`src/rtl/mux_pkg.sv`:
```
`default_nettype none
// ============================================================================
// Module   : mux_pkg
// Purpose  : Shared arbiter state encoding, default sizing constants and a
//            helper that maps a requester index to its ownership state.
// Revision : 1.0 - initial release
// ============================================================================
package mux_pkg;

    typedef enum logic [1:0] {
        ST_IDLE = 2'b00,
        ST_OWN0 = 2'b01,
        ST_OWN1 = 2'b10
    } state_t;

    localparam int C_HOLD_MAX = 4;
    localparam int C_CNT_W    = 3;

    function automatic state_t own_state(input logic idx);
        return idx ? ST_OWN1 : ST_OWN0;
    endfunction

endpackage
`default_nettype wire

```
`src/rtl/mux_out_reg.sv`:
```
`default_nettype none
// ============================================================================
// Module   : mux_out_reg
// Purpose  : 1-bit output register with valid/ready handshake. A load may
//            coincide with a downstream transfer, so no bubble is inserted.
// Revision : 1.0 - initial release
// ============================================================================
module mux_out_reg (
    input  logic clock,
    input  logic reset,
    input  logic load,
    input  logic d,
    input  logic out_ready,
    output logic q,
    output logic valid,
    output logic can_take
);

    logic r_q;
    logic r_valid;

    // Load has priority; otherwise a completed transfer empties the register
    always_ff @(posedge clock or posedge reset) begin
        if (reset) begin
            r_q     <= 1'b0;
            r_valid <= 1'b0;
        end else if (load) begin
            r_q     <= d;
            r_valid <= 1'b1;
        end else if (out_ready) begin
            r_valid <= 1'b0;
        end
    end

    assign q        = r_q;
    assign valid    = r_valid;
    assign can_take = !r_valid || out_ready;

endmodule
`default_nettype wire

```
`src/rtl/mux_sel_arbiter.sv`:
```
`default_nettype none
// ============================================================================
// Module   : mux_sel_arbiter
// Purpose  : Round-robin arbiter with bounded hold for two 1-bit requesters.
//            Drives the 2:1 mux select and registers the chosen bit behind a
//            valid/ready output stage.
// Revision : 1.0 - initial release
// ============================================================================
module mux_sel_arbiter
    import mux_pkg::*;
#(
    parameter int HOLD_MAX = C_HOLD_MAX,
    parameter int CNT_W    = C_CNT_W
) (
    input  logic clock,
    input  logic reset,
    input  logic req_0,
    input  logic din_0,
    input  logic req_1,
    input  logic din_1,
    input  logic out_ready,
    output logic gnt_0,
    output logic gnt_1,
    output logic sel,
    output logic mux_out,
    output logic out_valid
);

    localparam logic [CNT_W-1:0] c_hold_max = CNT_W'(HOLD_MAX);
    localparam logic [CNT_W-1:0] c_cnt_one  = CNT_W'(1);

    state_t            r_state;
    state_t            w_state_next;
    logic [CNT_W-1:0]  r_cnt;
    logic [CNT_W-1:0]  w_cnt_next;
    logic              r_sel;
    logic              w_sel_next;
    logic              w_grant;
    logic              w_gnt_idx;
    logic              w_can_take;
    logic              w_own_idx;
    logic              w_req_own;
    logic              w_req_oth;
    logic              w_mux;

    assign w_own_idx = (r_state == ST_OWN1);
    assign w_req_own = w_own_idx ? req_1 : req_0;
    assign w_req_oth = w_own_idx ? req_0 : req_1;

    // Grant decision, next ownership state and hold counter update
    always_comb begin
        w_state_next = r_state;
        w_cnt_next   = r_cnt;
        w_grant      = 1'b0;
        w_gnt_idx    = 1'b0;
        if (!reset && w_can_take) begin
            case (r_state)
                ST_OWN0, ST_OWN1: begin
                    if (w_req_own && (!w_req_oth || (r_cnt < c_hold_max))) begin
                        // Owner keeps the grant; counter saturates at the hold limit
                        w_grant   = 1'b1;
                        w_gnt_idx = w_own_idx;
                        if (r_cnt < c_hold_max) begin
                            w_cnt_next = r_cnt + 1'b1;
                        end
                    end else if (w_req_oth) begin
                        w_grant      = 1'b1;
                        w_gnt_idx    = !w_own_idx;
                        w_state_next = own_state(!w_own_idx);
                        w_cnt_next   = c_cnt_one;
                    end else begin
                        w_state_next = ST_IDLE;
                        w_cnt_next   = '0;
                    end
                end
                default: begin
                    // Idle (and the unused encoding): ties go to the one not served last
                    if (req_0 || req_1) begin
                        w_grant      = 1'b1;
                        w_gnt_idx    = (req_0 && req_1) ? !r_sel : req_1;
                        w_state_next = own_state(w_gnt_idx);
                        w_cnt_next   = c_cnt_one;
                    end
                end
            endcase
        end
    end

    // Arbiter state, hold counter and select register
    always_ff @(posedge clock or posedge reset) begin
        if (reset) begin
            r_state <= ST_IDLE;
            r_cnt   <= '0;
            r_sel   <= 1'b1;
        end else begin
            r_state <= w_state_next;
            r_cnt   <= w_cnt_next;
            r_sel   <= w_sel_next;
        end
    end

    assign w_sel_next = w_grant ? w_gnt_idx : r_sel;
    assign w_mux      = w_sel_next ? din_1 : din_0;

    mux_out_reg u_out_reg (
        .clock     (clock),
        .reset     (reset),
        .load      (w_grant),
        .d         (w_mux),
        .out_ready (out_ready),
        .q         (mux_out),
        .valid     (out_valid),
        .can_take  (w_can_take)
    );

    assign gnt_0 = w_grant && !w_gnt_idx;
    assign gnt_1 = w_grant &&  w_gnt_idx;
    assign sel   = r_sel;

endmodule
`default_nettype wire
```
`config.mk`:
```
export PLATFORM = asap7
export DESIGN_NAME = mux_sel_arbiter
export DESIGN_NICKNAME = d
export VERILOG_FILES = /design/src/rtl/mux_pkg.sv /design/src/rtl/mux_out_reg.sv /design/src/rtl/mux_sel_arbiter.sv
export SDC_FILE = /design/constraint.sdc
export NUM_CORES = 1
export LEC_CHECK = 0
export ABC_AREA = 1
export BUFFER_PORTS_ARGS = -buffer_cell BUFx2_ASAP7_75t_R
export CORE_MARGIN = 1.2
export CORE_UTILIZATION = 40
export CORNER = TC
export DETAILED_ROUTE_END_ITERATION = 10
export PLACE_DENSITY = 0.7
export SLEW_MARGIN = 5
export SYNTH_ARGS = -nofsm -noshare
export SYNTH_HDL_FRONTEND = slang
export SYNTH_SLANG_ARGS = --single-unit
```
`constraint.sdc`:
```
# times in ps, capacitances in fF
create_clock -name clock -period 590 [get_ports clock]
set_input_delay 29.5 -clock clock [delete_from_list [all_inputs] [get_ports clock]]
set_output_delay 29.5 -clock clock [all_outputs]
set_load 0.5 [all_outputs]
```
* Word level (Yosys, flattened, before mapping)
Cells that the tools add are included.
** Storage, ports and cells
- Register bits after elaboration :: 8
- Bits in latches :: 0
- Memory bits (writable) :: 0
- Bits in read-only memories :: 0
- Input port bits :: 7
- Memories :: 0
** Operators by class
- $add $sub $neg :: 1
- $mul :: 0
- Div/mod/pow operators :: 0
- $lt $le $gt $ge :: 1
- Eq/ne operators :: 4
- Shift operators :: 0
- Muxes and demuxes :: 28
- Bitwise logic cells :: 0
- Reductions and logical operators :: 19
** Operators by type and width (number)
- 2-to-1 mux 1 bit :: 18
- 2-to-1 mux 2 bit :: 6
- 2-to-1 mux 3 bit :: 4
- logical NOT 1 bit :: 6
- AND reduction 3 bit :: 2
- logical AND 1 bit :: 5
- nonzero test 2 bit :: 2
- adder 3 x 1 -> 3 bit, second input constant :: 1
- logical OR 1 bit :: 3
- less-than comparator 3 bit, second input constant :: 1
- inequality test 3 bit, second input constant :: 1
- equality test 2 x 1 -> 1 bit, second input constant :: 1
- equality test 2 bit, second input constant :: 1
- inequality test 2 bit, second input constant :: 1
- OR reduction 2 bit :: 1

* Depth between registers and ports, before layout
Gate-level depths: netlist of run 1.
- Depth in word-level cells :: 10
- Mapped depth :: 8

* Modules after synthesis
A second synthesis of run 1 with hierarchy kept.
** Unflattened totals
- Cells, all modules :: 80
- Area total of the unflattened synthesis :: 9.652 um^2
** Modules (own cells, without submodules)
- mux_sel_arbiter :: times used 1, cells an instance 69, area each 8.267 um^2, seq. area each 2.274 um^2
- mux_out_reg :: times used 1, cells an instance 11, area each 1.385 um^2, seq. area each 0.758 um^2

* Worst setup path after synthesis of run 1
Ideal clock, no wire load.
- Path type :: flip-flop to flip-flop
- Start :: register r_state[1]
- End :: register r_cnt[0]
- Setup time :: 22.8 ps
- Data arrival time :: 235.1 ps
- Slack :: 332.1 ps
- Stages on the path, launching flop included :: 9
- Path buffers :: 0
- Period minus slack after synthesis :: 257.9 ps
- Cell sequence :: DFFASRHQNx1 > INVx1 > NAND3x1 > INVx1 > OAI21x1 > OAI21x1 > NAND2x2 > INVx2 > OAI21x1
** Between the ends
- Cells in the longest elaborated chain, start to end :: 7
- Elaborated cells on any way between the ends :: 14
- Those cells by class :: eq/ne: 3; mux: 5; reduce/logical: 6
** Ends and longest elaborated chain
- from (decl) :: line mux_sel_arbiter.sv:32 : state_t r_state;
- from (signal assigned) :: line mux_sel_arbiter.sv:96 : r_state <= w_state_next;
- equality test 2 bit :: line mux_sel_arbiter.sv:46, mux_sel_arbiter.sv:57
- 2-to-1 mux 1 bit :: line mux_sel_arbiter.sv:48 : assign w_req_oth = w_own_idx ? req_0 : req_1;
- logical NOT 1 bit :: line mux_sel_arbiter.sv:59 : if (w_req_own && (!w_req_oth || (r_cnt < c_hold_max))) begin
- logical OR 1 bit :: line mux_sel_arbiter.sv:59
- logical AND 1 bit :: line mux_sel_arbiter.sv:59
- inequality test 3 bit (no source line) / 2-to-1 mux 3 bit (equally long branches)
- AND reduction 3 bit (no source line) / 2-to-1 mux 3 bit (equally long branches)
- to (signal assigned) :: line mux_sel_arbiter.sv:97 : r_cnt <= w_cnt_next;
- to (decl) :: line mux_sel_arbiter.sv:34 : logic [CNT_W-1:0] r_cnt;
Parallel ways exist; a longest one is shown, timed or not.
A chain may end at the register's enable or synchronous reset.

* Worst setup path after layout of run 1
- Start :: register r_state[0]
- End :: output port gnt_0
** Between the ends
- Cells in the longest elaborated chain, start to end :: 10
- Elaborated cells on any way between the ends :: 19
- Those cells by class :: eq/ne: 2; mux: 10; reduce/logical: 7
** Ends and longest elaborated chain
- equality test 2 bit :: line mux_sel_arbiter.sv:46, mux_sel_arbiter.sv:57
- 2-to-1 mux 1 bit :: line mux_sel_arbiter.sv:48
- logical NOT 1 bit :: line mux_sel_arbiter.sv:59
- logical OR 1 bit :: line mux_sel_arbiter.sv:59
- logical AND 1 bit :: line mux_sel_arbiter.sv:59
- 2-to-1 mux 1 bit :: line mux_sel_arbiter.sv:59
- 2-to-1 mux 1 bit :: line mux_sel_arbiter.sv:57 : case (r_state)
- 2-to-1 mux 1 bit :: line mux_sel_arbiter.sv:56 : if (!reset && w_can_take) begin
- logical NOT 1 bit :: line mux_sel_arbiter.sv:116 : assign gnt_0 = w_grant && !w_gnt_idx;
- logical AND 1 bit * :: line mux_sel_arbiter.sv:116
- to (decl) :: line mux_sel_arbiter.sv:22 : output logic gnt_0,
Every way passes the cells marked *; elsewhere a longest branch is shown, timed or not.

==> reports/metrics.cfg, run 1 <==
[outcome]
outcome = complete, no violations

[grt]
grt_overflow = 0
first_global_vias = 671
all_layer_gr_usage_pct = 4.27
grt_max_degree = 10
global_route_wire_length_before_repair_um = 279

[power_and_ir_drop]
clock_power_share_pct = 10.4
sequentialPowerShare_pct = 31.2
worst_supply_voltage_drop_on_vdd_mv = 3.04
power.internal_uw = 55.8
pwr-share-comb_pct = 58.4
swShare_pct = 46.9
p_leak_uw = 0.00674
power_switching_uw = 49.2
pwr_density_cell_mw_per_mm2 = 9230

[clock_network]
clock_tree.htree_level_count = 1
tritoncts_num_sinks = 8
clock_tree.root_cell = BUFx2_ASAP7_75t_R
cts.hold.buffers_added = 0
post-cts-setup-buffer-count = 0
clk_latency_ps = 37
tritoncts.num_buffers = 3
cts_resized = 0
path_clk_slew_ps = 17
tritoncts = built
cts_max_path_buffers = 2

[setup_path]
worst_setup_path_endpoint = gnt_0
rr_worst_depth = 6
worstPathMaxFanout = 7
startpoint = r_state[0]
timing.rr.start = r_state[0]
critPathCaptureType = primary output
timing.critical_path.required_ps = 561
setup.reg_to_reg.worst_slack_ps = 309
r2r_end = r_cnt[1]
start_kind = flip-flop
arrival_ps = 280
criticalPathCategory = reg -> out

[yosys]
postSynthCellCount = 75
synth.yosys.warnings = 1
synth_area_leaders = DFFASRHQNx1_ASAP7_75t_R, OAI21x1_ASAP7_75t_R, INVx1_ASAP7_75t_R
synth.top_cell.area_share_pct = 32.9
ys_ff_latch = 8
synth.cell_area_sq_um = 9.22
synth_seq_area_share_pct = 32.9
synth.distinct_cells = 19
synth_area_per_cell_sq_um = 0.123
synth_area_leader_cell = DFFASRHQNx1_ASAP7_75t_R

[timing]
setup-violations-final = 0
slew-limit-headroom_pct = 70.6
highest_clock_rate_mhz = 3230
worst_clock_skew_ps = 1.71
period_share_pct = 52.5
hold_viol_final = 0
final.min_clock_period_ps = 310
worst_pin_slew_ps = 93.9
setup_repair_after_global_routing_missed_its_margin = false
setup_total_negative_slack_ps = 0
worst_hold_slack_ps = 7.44
final_critical_path_setup_slack_ps = 280
timing.final.max_slew_violations = 0

[routing]
drt-initial-drc-count = 14
drt_drc_violations_left = 0
wire_length_on_m4_um = 14
drt_pass1_iterations = 2
route.detailed.vias_per_inst = 5.23
drt.antenna.violating_nets = 0
dr_total_vias = 675
top_layer_used = M5
wirelength_um = 157
routedLengthm2_um = 61
m3_wl_post_dr_um = 75
routedWlPerCell_um = 1.22

[layout]
n_antenna_cell = 0
num-fill-cells = 119
fin_cells = 129
mostFrequentLayoutCells = INVx1_ASAP7_75t_R, BUFx2_ASAP7_75t_R, OAI21x1_ASAP7_75t_R, DFFASRHQNx1_ASAP7_75t_R, TIEHIx1_ASAP7_75t_R
final-seq-area_sq_um = 3.03
area_growth_syn_to_layout_pct = 23.6
final_layout_size_suffix_gt1_share_pct = 27.4
area_of_the_multi_input_gates_sq_um = 5.18
num-nets-final = 104
mostFrequentLayoutCell = INVx1_ASAP7_75t_R

[placement]
placedCellCount = 126
gp_congestion = 0.481
post-dp-hpwl_um = 134
pre_cts_slack_ps = 307
port_buffers = 11

[hold_path]
timing.hold.worst.class = in -> async

[die]
die_area_sq_um = 51.8
start_util_pct = 42.2
num_rows = 17
height_of_the_chip_um = 7.20
floorplan.io_pins = 12
chipWidth_um = 7.20
floorplan.core_area_sq_um = 21.8

[run]
drv_cap = 0

## logic make-up (layout without fill, tap and decap cells)
| family | count (synthesis) | after routing | synth area share [%] |
|---|---|---|---|
| other cells | 1 | 8 | 0.475 |
| flops | 8 | 8 | 32.9 |
| simple gates | 19 | 19 | 21.8 |
| xor+xnor | 2 | 2 | 3.64 |
| compound gates | 26 | 26 | 30.7 |
| buf+inv | 19 | 32 | 10.4 |
## synthesized netlist by cell type
cell,instances
AO21x1_ASAP7_75t_R,5
OAI21x1_ASAP7_75t_R,12
INVx1_ASAP7_75t_R,16
AOI21x1_ASAP7_75t_R,3
DFFASRHQNx1_ASAP7_75t_R,8
TIEHIx1_ASAP7_75t_R,1
NOR2x1_ASAP7_75t_R,3
INVx2_ASAP7_75t_R,2
NAND3x1_ASAP7_75t_R,4
BUFx6f_ASAP7_75t_R,1
XOR2x1_ASAP7_75t_R,1
OR3x1_ASAP7_75t_R,2
NAND2x2_ASAP7_75t_R,1
AND3x1_ASAP7_75t_R,1
AO22x1_ASAP7_75t_R,1
NAND2x1_ASAP7_75t_R,5
AND2x2_ASAP7_75t_R,3
OA21x2_ASAP7_75t_R,5
XNOR2x2_ASAP7_75t_R,1
## worst min-delay path by stage
stage / depth (start not counted) / endpoint / from / slack (ps)
3_5_place_dp: 2 / u_out_reg.valid / reset / 51
6_report: 2 / u_out_reg.q / reset / 7
4_1_cts: 2 / u_out_reg.q / reset / 8
3_3_place_gp: 2 / u_out_reg.q / reset / 50
2_1_floorplan: 1 / r_cnt[0] / reset / 27
5_1_grt: 2 / u_out_reg.q / reset / 9
## area by class of cell
cell class	count	share of cell area, %
Clock buffer	3	1.92
Multi-Input combinational cell	47	45.5
Inverter	18	7.17
Sequential cell	8	26.6
Tap cell	34	8.71
Timing Repair Buffer	11	7.04
Tie cell	8	3.07
## power groups by stage
| stage | clock [uW] | sequential [uW] | combinational [uW] |
|---|---|---|---|
| final | 10.9 | 32.8 | 61.4 |
| after global routing | 11.8 | 33.6 | 65.5 |
| after detailed placement | 0 | 33.3 | 61.6 |
| after floorplan | 0 | 29.8 | 58.1 |
| after global placement | 0 | 33.1 | 61.3 |
| after CTS | 11.0 | 32.9 | 61.9 |
## critical path, stage by stage (launching register included)
cell and delay, ps:
DFFASRHQNx1_ASAP7_75t_R 91, XOR2x1_ASAP7_75t_R 47, INVx2_ASAP7_75t_R 22, AOI21x1_ASAP7_75t_R 20, OAI21x1_ASAP7_75t_R 19, AND2x2_ASAP7_75t_R 23
BUFx2_ASAP7_75t_R 18
## stage by stage
stage | power (uW) | util, % | instance area (sq um)
CTS | 106 | 52.2 | 11.4
finish | 105 | 52.2 | 11.4
global route | 111 | 52.2 | 11.4
global placement | 94.4 | 51.2 | 11.2
floorplan | 87.9 | - | 9.52
detailed placement | 95.0 | 51.2 | 11.2
## layer usage
layer  track usage [%]  up-vias
M4                2.21        7
M2                8.45      369
M6                   0        0
M3                8.71       30
M5                1.43        0
M1                   -      269
M7                   0        -
## registers in the layout, summed over array words and instances (netlist names)
register         cells
sel                  1
r_state              2
u_out_reg.valid      1
u_out_reg.q          1
r_cnt                3
Power figures use the tool's default switching activity.
==> run 2, diff against run 1 <==
Settings changed: ABC_AREA 1 to 0, PLACE_DENSITY 0.7 to 0.71.
Clock period 590 ps to 260 ps, I/O delays scaled along.
==> run 2 against run 1 <==
First-iteration DRC count rose to 3.3 times the previous value. Non-clock buffer count rose by 15. Hold slack got worse by 5.1 ps. Combinational power rose to 3.4 times the previous value. Critical path depth rose by 1. Synthesized area rose by 12%. Critical path type is now reg -> reg.
==> reports/metrics.cfg, run 2 <==
[routing]
top_layer_used = M5  ; unchanged
wire_length_on_m4_um = 14  ; unchanged
route.detailed.vias_per_inst = 5.79  ; was 5.23
routedLengthm2_um = 76  ; was 61 um
drt_drc_violations_left = 0  ; unchanged
routedWlPerCell_um = 1.39  ; was 1.22 um
wirelength_um = 212  ; was 157 um
drt-initial-drc-count = 46  ; was 14
drt.antenna.violating_nets = 0  ; unchanged
dr_total_vias = 880  ; was 675
drt_pass1_iterations = 2  ; unchanged
m3_wl_post_dr_um = 110  ; was 75 um

[clock_network]
tritoncts.num_buffers = 3  ; unchanged
clk_latency_ps = 38  ; was 37 ps
clock_tree.htree_level_count = 1  ; unchanged
tritoncts_num_sinks = 8  ; unchanged
tritoncts = built  ; unchanged
cts_max_path_buffers = 2  ; unchanged
clock_tree.root_cell = BUFx2_ASAP7_75t_R  ; unchanged
path_clk_slew_ps = 17  ; about the same

[hold_path]
min_path_cells = 3
timing.hold.worst.class = in -> reg  ; was in -> async

[setup_path]
start_kind = flip-flop  ; unchanged
rr_worst_depth = 7  ; was 6
critPathMostFrequentCell = BUFx3_ASAP7_75t_R
worstPathMaxFanout = 6  ; was 7
setup.reg_to_reg.worst_slack_ps = 2  ; was 309 ps
timing.critical_path.required_ps = 280  ; was 561 ps
critical_path_cell_list = BUFx3, BUFx3, NOR2x2, AO22x1, OR3x1, AO32x1, OAI21x1  ; was XOR2x1, INVx2, AOI21x1, OAI21x1, AND2x2, BUFx2
crit_slowest_cell = DFFASRHQNx1_ASAP7_75t_R  ; unchanged
criticalPathCategory = reg -> reg  ; was reg -> out
arrival_ps = 278  ; was 280 ps
critPathCaptureType = flip-flop  ; was primary output
critical_path_s_largest_stage_delay_ps = 73  ; was 91 ps

[timing]
highest_clock_rate_mhz = 3880
slew-limit-headroom_pct = 84.2  ; was 70.6%
worst_clock_skew_ps = 2.38  ; was 1.71 ps
setup_repair_after_global_routing_missed_its_margin = true  ; was false
final.min_clock_period_ps = 258
setup-violations-final = 0  ; unchanged
timing.final.max_slew_violations = 0  ; unchanged
period_share_pct = 99.1
hold_viol_final = 0  ; unchanged
worst_pin_slew_ps = 50.7  ; was 93.9 ps
setup_total_negative_slack_ps = 0  ; unchanged
worst_hold_slack_ps = 2.38  ; was 7.44 ps

[yosys]
synth_area_leaders = DFFASRHQNx1_ASAP7_75t_R, AO21x1_ASAP7_75t_R, NAND2x1_ASAP7_75t_R  ; was DFFASRHQNx1_ASAP7_75t_R, OAI21x1_ASAP7_75t_R, INVx1_ASAP7_75t_R
postSynthCellCount = 84  ; was 75
ys_ff_latch = 8  ; unchanged
synth.cells.most_frequent = INVx1_ASAP7_75t_R, AO21x1_ASAP7_75t_R, DFFASRHQNx1_ASAP7_75t_R, NAND2x1_ASAP7_75t_R, NOR2x1_ASAP7_75t_R  ; was INVx1_ASAP7_75t_R, OAI21x1_ASAP7_75t_R, DFFASRHQNx1_ASAP7_75t_R
synth.top_cell.area_share_pct = 29.3  ; was 32.9%
synth.yosys.warnings = 1  ; unchanged
synth.cell_area_sq_um = 10.3  ; was 9.22 sq um
synth_area_leader_cell = DFFASRHQNx1_ASAP7_75t_R  ; unchanged
synth-async-reset-ratio_pct = 100  ; unchanged
dominantRegCellSynth = DFFASRHQNx1_ASAP7_75t_R  ; unchanged
synth_area_per_cell_sq_um = 0.123  ; about the same
synth.distinct_cells = 26  ; was 19
synth_seq_area_share_pct = 29.3  ; was 32.9%
count_leader_synth = INVx1_ASAP7_75t_R  ; unchanged

[power_and_ir_drop]
power.internal_uw = 183  ; was 55.8 uW
pwr_density_cell_mw_per_mm2 = 22300  ; was 9230 mW/mm^2
power_switching_uw = 126  ; was 49.2 uW
clock_power_share_pct = 7.9  ; was 10.4%
worst_supply_voltage_drop_on_vdd_mv = 9.30  ; was 3.04 mV
swShare_pct = 40.7  ; was 46.9%
p_leak_uw = 0.00954  ; was 0.00674 uW
pwr-share-comb_pct = 67.9  ; was 58.4%
sequentialPowerShare_pct = 24.1  ; was 31.2%

[die]
num_rows = 18  ; was 17
start_util_pct = 42.4  ; was 42.2%
height_of_the_chip_um = 7.48  ; was 7.20 um
floorplan.io_pins = 12  ; unchanged
floorplan.core_area_sq_um = 24.4  ; was 21.8 sq um
chipWidth_um = 7.48  ; was 7.20 um
die_area_sq_um = 56.0  ; was 51.8 sq um

[layout]
mostFrequentLayoutCell = BUFx2_ASAP7_75t_R  ; was INVx1_ASAP7_75t_R
top_regs = r_cnt x3, r_state x2  ; unchanged
final_layout_size_suffix_gt1_share_pct = 44.8  ; was 27.4%
area_of_the_multi_input_gates_sq_um = 6.36  ; was 5.18 sq um
registers.top_by_ff_count = r_cnt  ; unchanged
largest_register_ff_count = 3  ; unchanged
num-fill-cells = 134  ; was 119
fin_cells = 152  ; was 129
final-seq-area_sq_um = 3.03  ; unchanged
design_area_sq_um = 13.8  ; was 11.4 sq um
n_antenna_cell = 0  ; unchanged
num-nets-final = 125  ; was 104
mostFrequentLayoutCells = BUFx2_ASAP7_75t_R, INVx1_ASAP7_75t_R, BUFx3_ASAP7_75t_R, AO21x1_ASAP7_75t_R  ; was INVx1_ASAP7_75t_R, BUFx2_ASAP7_75t_R, OAI21x1_ASAP7_75t_R, DFFASRHQNx1_ASAP7_75t_R, TIEHIx1_ASAP7_75t_R
area_growth_syn_to_layout_pct = 33.6  ; was 23.6%

[grt]
grt_max_degree = 11  ; was 10
grt_overflow = 0  ; unchanged
first_global_vias = 850  ; was 671
all_layer_gr_usage_pct = 4.65  ; was 4.27%
global_route_wire_length_before_repair_um = 345  ; was 279 um

[placement]
port_buffers = 11  ; unchanged
post-dp-hpwl_um = 157  ; was 134 um
placedInstanceArea_sq_um = 12.7  ; was 11.2 sq um
placedCellCount = 142  ; was 126
gp_congestion = 0.451  ; was 0.481

[run]
drv_cap = 0  ; unchanged

[outcome]
outcome = complete, no violations  ; unchanged

## run 2: cell types whose count changed in the layout (fill, tap and decap cells not counted), moves of 3 or more
cell,change
OR2x2_ASAP7_75t_R,+3
BUFx3_ASAP7_75t_R,+12
OA211x2_ASAP7_75t_R,+3
NAND3x1_ASAP7_75t_R,-3
INVx1_ASAP7_75t_R,-4
AO32x1_ASAP7_75t_R,+3
OAI21x1_ASAP7_75t_R,-10
AO21x1_ASAP7_75t_R,+4
AOI21x1_ASAP7_75t_R,-3
## run 2: final timing paths
kind / from / to
worst max-delay path: r_state[1] / r_cnt[0]
worst max register to register: r_state[1] / r_cnt[0]
max in group asynchronous: reset / sel
worst min-delay path: out_ready / u_out_reg.valid
worst min register to register: r_cnt[1] / r_cnt[1]
min in group asynchronous: reset / u_out_reg.valid
## run 2: cell type report
cell class,count,area share (%)
Clock buffer,3,1.58
Inverter,13,4.22
Multi-Input combinational cell,58,46.0
Sequential cell,8,22.0
Tap cell,36,7.60
Tie cell,8,2.53
Timing Repair Buffer,26,16.1
## run 2: worst max-delay path: cells and delay by family, from the launching register on
kind,cells,cell delay (ps)
AOI/OAI and AO/OA,3,74
buffers and inverters,2,53
and+or+nand+nor,2,41
DFF,1,73
## run 2: power by group through the flow
stage	clock, uW	combinational (uW)	sequential (uW)
2_1_floorplan	0	150	69.6
3_3_place_gp	0	178	74.3
3_5_place_dp	0	179	74.7
4_1_cts	24.7	196	73.8
5_1_grt	26.6	220	75.7
6_report	24.4	209	74.4
## run 2: cells by family after synthesis
| kind of cell | count (synthesis) | share of synthesized area [%] |
|---|---|---|
| compound gates | 28 | 31.0 |
| flops | 8 | 29.3 |
| xor+xnor | 1 | 1.69 |
| other cells | 1 | 0.423 |
| buf+inv | 17 | 10.6 |
| simple gates | 29 | 26.9 |
## run 2: metrics by stage
| step | setup slack [ps] | total power [uW] | util (%) |
|---|---|---|---|
| after floorplan | -0.785 | 219 | - |
| after global placement | 11.5 | 252 | 52.2 |
| after detailed placement | 7.67 | 254 | 52.2 |
| after CTS | 0.213 | 294 | 55.2 |
| after global routing | -4.43 | 322 | 56.6 |
| final | 2.38 | 308 | 56.6 |
## run 2: routing by layer
metal | GRT usage, % | vias up
M3 | 9.81 | 38
M7 | 0 | -
M4 | 1.52 | 11
M5 | 2.00 | 0
M1 | - | 345
M6 | 0 | 0
M2 | 9.20 | 486
## run 2: what timing repair did
item                                   in CTS  in global routing
setup buffers                               4                  1
setup endpoints to repair                   2                  2
pin swaps                                   4                  9
endpoints found under the hold margin       3                  0
hold buffers                                2                  0
gates resized for setup                     2                  6
==> run 3, diff against run 2 <==
Settings changed: PLACE_DENSITY 0.71 to 0.66.
==> run 3 against run 2 <==
The flow now finishes with violations (negative setup slack). Fmax decreased by 2.0%. Routed wire length decreased by 3.3%. Sequential power decreased by 2.8%. Power decreased by 2.4%. Sequential share of layout area increased by 0.12 points. Hold slack got worse by 0.10 ps. Via count decreased by 2.8%. Cell area decreased by 0.53%. Combinational power decreased by 2%. First-iteration DRC count unchanged. Largest cell class unchanged.
==> reports/metrics.cfg, run 3 (synthesized netlist as in run 2, its figures left out) <==
[routing]
drt-initial-drc-count = 46  ; unchanged
routedWlPerCell_um = 1.35  ; was 1.39 um
wirelength_um = 205  ; was 212 um
drt_pass1_iterations = 2  ; unchanged
drt.antenna.violating_nets = 0  ; unchanged
wire_length_on_m4_um = 15  ; was 14 um
routedLengthm2_um = 76  ; unchanged
top_layer_used = M5  ; unchanged
m3_wl_post_dr_um = 101  ; was 110 um
drt_drc_violations_left = 0  ; unchanged
route.detailed.vias_per_inst = 5.63  ; was 5.79
dr_total_vias = 855  ; was 880

[placement]
port_buffers = 11  ; unchanged
post-dp-hpwl_um = 163  ; was 157 um
gp_congestion = 0.491  ; was 0.451
placedCellCount = 144  ; was 142

[timing]
period_share_pct = 101  ; was 99.1%
timing.final.max_slew_violations = 0  ; unchanged
setup_total_negative_slack_ps = -7.35  ; was 0 ps
final_critical_path_setup_slack_ps = -2.98  ; was 2.38 ps
worst_pin_slew_ps = 51.5  ; was 50.7 ps
highest_clock_rate_mhz = 3800  ; was 3880 MHz
setup_repair_after_global_routing_missed_its_margin = true  ; unchanged
final.min_clock_period_ps = 263  ; was 258 ps
setup-violations-final = 3  ; was 0
hold_viol_final = 0  ; unchanged
slew-limit-headroom_pct = 83.9  ; was 84.2%
worst_clock_skew_ps = 2.43  ; was 2.38 ps

[clock_network]
clock_tree.htree_level_count = 1  ; unchanged
cts_max_path_buffers = 2  ; unchanged
clk_latency_ps = 38  ; about the same
clock_tree.root_cell = BUFx2_ASAP7_75t_R  ; unchanged
path_clk_slew_ps = 17  ; about the same
tritoncts = built  ; unchanged
tritoncts.num_buffers = 3  ; unchanged
tritoncts_num_sinks = 8  ; unchanged

[power_and_ir_drop]
p_leak_uw = 0.00940  ; was 0.00954 uW
worst_supply_voltage_drop_on_vdd_mv = 6.71  ; was 9.30 mV
pwr_density_cell_mw_per_mm2 = 21900  ; was 22300 mW/mm^2
clock_power_share_pct = 8.1  ; was 7.9%
power_switching_uw = 123  ; was 126 uW
swShare_pct = 40.8  ; was 40.7%
pwr-share-comb_pct = 67.8  ; was 67.9%
power.internal_uw = 178  ; was 183 uW
sequentialPowerShare_pct = 24.0  ; was 24.1%

[outcome]
violations_in_the_final_reports = negative setup slack
outcome = finished, violations left  ; was complete, no violations

[run]
drv_cap = 0  ; unchanged

[die]
floorplan.core_area_sq_um = 24.4  ; unchanged
height_of_the_chip_um = 7.48  ; unchanged
floorplan.io_pins = 12  ; unchanged
die_area_sq_um = 56.0  ; unchanged
num_rows = 18  ; unchanged
start_util_pct = 42.4  ; unchanged
chipWidth_um = 7.48  ; unchanged

[layout]
n_antenna_cell = 0  ; unchanged
fin_cells = 152  ; unchanged
area_growth_syn_to_layout_pct = 32.9  ; was 33.6%
mostFrequentLayoutCells = BUFx2_ASAP7_75t_R, INVx1_ASAP7_75t_R, BUFx3_ASAP7_75t_R, AO21x1_ASAP7_75t_R  ; unchanged
mostFrequentLayoutCell = BUFx2_ASAP7_75t_R  ; unchanged
num-nets-final = 125  ; unchanged
top_regs = r_cnt x3, r_state x2  ; unchanged
final_layout_size_suffix_gt1_share_pct = 44.0  ; was 44.8%
largest_register_ff_count = 3  ; unchanged
registers.top_by_ff_count = r_cnt  ; unchanged
final_core_util_pct = 56.3  ; was 56.6%

[grt]
grt_max_degree = 11  ; unchanged
all_layer_gr_usage_pct = 4.75  ; was 4.65%
global_route_wire_length_before_repair_um = 355  ; was 345 um
first_global_vias = 809  ; was 850
grt_overflow = 0  ; unchanged

[setup_path]
critical_path_s_largest_stage_delay_ps = 63  ; was 73 ps
worstPathMaxFanout = 6  ; unchanged
critPathCaptureType = flip-flop  ; unchanged
crit_slowest_cell = DFFASRHQNx1_ASAP7_75t_R  ; unchanged
start_kind = flip-flop  ; unchanged
r2r_end = r_state[1]  ; was r_cnt[0]
arrival_ps = 283  ; was 278 ps
critical_path_cell_list = BUFx3, XOR2x1, OA211x2, BUFx6f, NAND3x1, OA21x2, AO21x1  ; was BUFx3, BUFx3, NOR2x2, AO22x1, OR3x1, AO32x1, OAI21x1
rr_worst_depth = 7  ; unchanged
setup.reg_to_reg.worst_slack_ps = -3  ; was 2 ps
timing.rr.start = r_state[0]  ; was r_state[1]
criticalPathCategory = reg -> reg  ; unchanged
timing.critical_path.required_ps = 280  ; about the same

[hold_path]
worstHoldEndpoint = u_out_reg.valid  ; unchanged
min-delay-start = out_ready  ; unchanged
min_path_cells = 3  ; unchanged
timing.hold.worst.class = in -> reg  ; unchanged

## run 3: routing by layer
metal  track usage, %  up-vias
M3               8.98       56
M4              0.797       10
M1                  -      345
M5               2.60        0
M2               10.8      444
M6                  0        0
M7                  0        -
## run 3: critical path: cells and delay by family (launching register included)
kind	cells	cell delay, ps
xor gates and xnor gates	1	30
buffers and inverters	2	50
DFF	1	63
AOI/OAI and AO/OA	3	82
and+or+nand+nor	1	19
## run 3: stage by stage
stage | hold slack (ps) | setup WS, ps | instance area (sq um) | total power, uW
after floorplan | 12.5 | -0.785 | 10.6 | 219
after global placement | 24.5 | 7.08 | 12.9 | 258
after detailed placement | 24.3 | 6.75 | 12.9 | 258
after global routing | 0.804 | -12.3 | 13.7 | 315
after CTS | 1.71 | -1.74 | 13.5 | 290
final | 2.28 | -2.98 | 13.7 | 301
## run 3: power by group through the flow
stage          sequential [uW]  combinational (uW)  clock (uW)
2_1_floorplan             69.6                 150           0
3_3_place_gp              75.2                 182           0
3_5_place_dp              75.6                 182           0
4_1_cts                   72.0                 193        25.1
5_1_grt                   73.8                 214        26.4
6_report                  72.3                 204        24.5
## run 3: cell type report
class,count,area [sq um]
sequential,8,3.03
fill,162,10.7
tie,8,0.350
multi-input combinational,58,6.30
tap,36,1.05
timing repair buffer,26,2.22
clock buffer,3,0.219
inverter,13,0.569
## run 3: worst max-delay path by stage
| stage | depth (start not counted) | from | to | slack [ps] |
|---|---|---|---|---|
| 6_report | 7 | r_state[0] | r_state[1] | -3 |
| 5_1_grt | 7 | r_state[1] | gnt_0 | -12 |
| 4_1_cts | 7 | r_state[1] | gnt_0 | -2 |
| 3_5_place_dp | 5 | r_state[0] | r_state[0] | 7 |
| 3_3_place_gp | 5 | r_state[0] | r_state[0] | 7 |
| 2_1_floorplan | 7 | r_state[0] | r_state[0] | -0.8 |
## run 3: what timing repair did
item                                    in CTS  in global routing
hold buffers                                 2                  0
endpoints found under the setup margin       2                  5
resized for setup                            3                  3
pin swaps                                    2                  3
endpoints found under the hold margin        3                  0
setup buffers                                3                  1
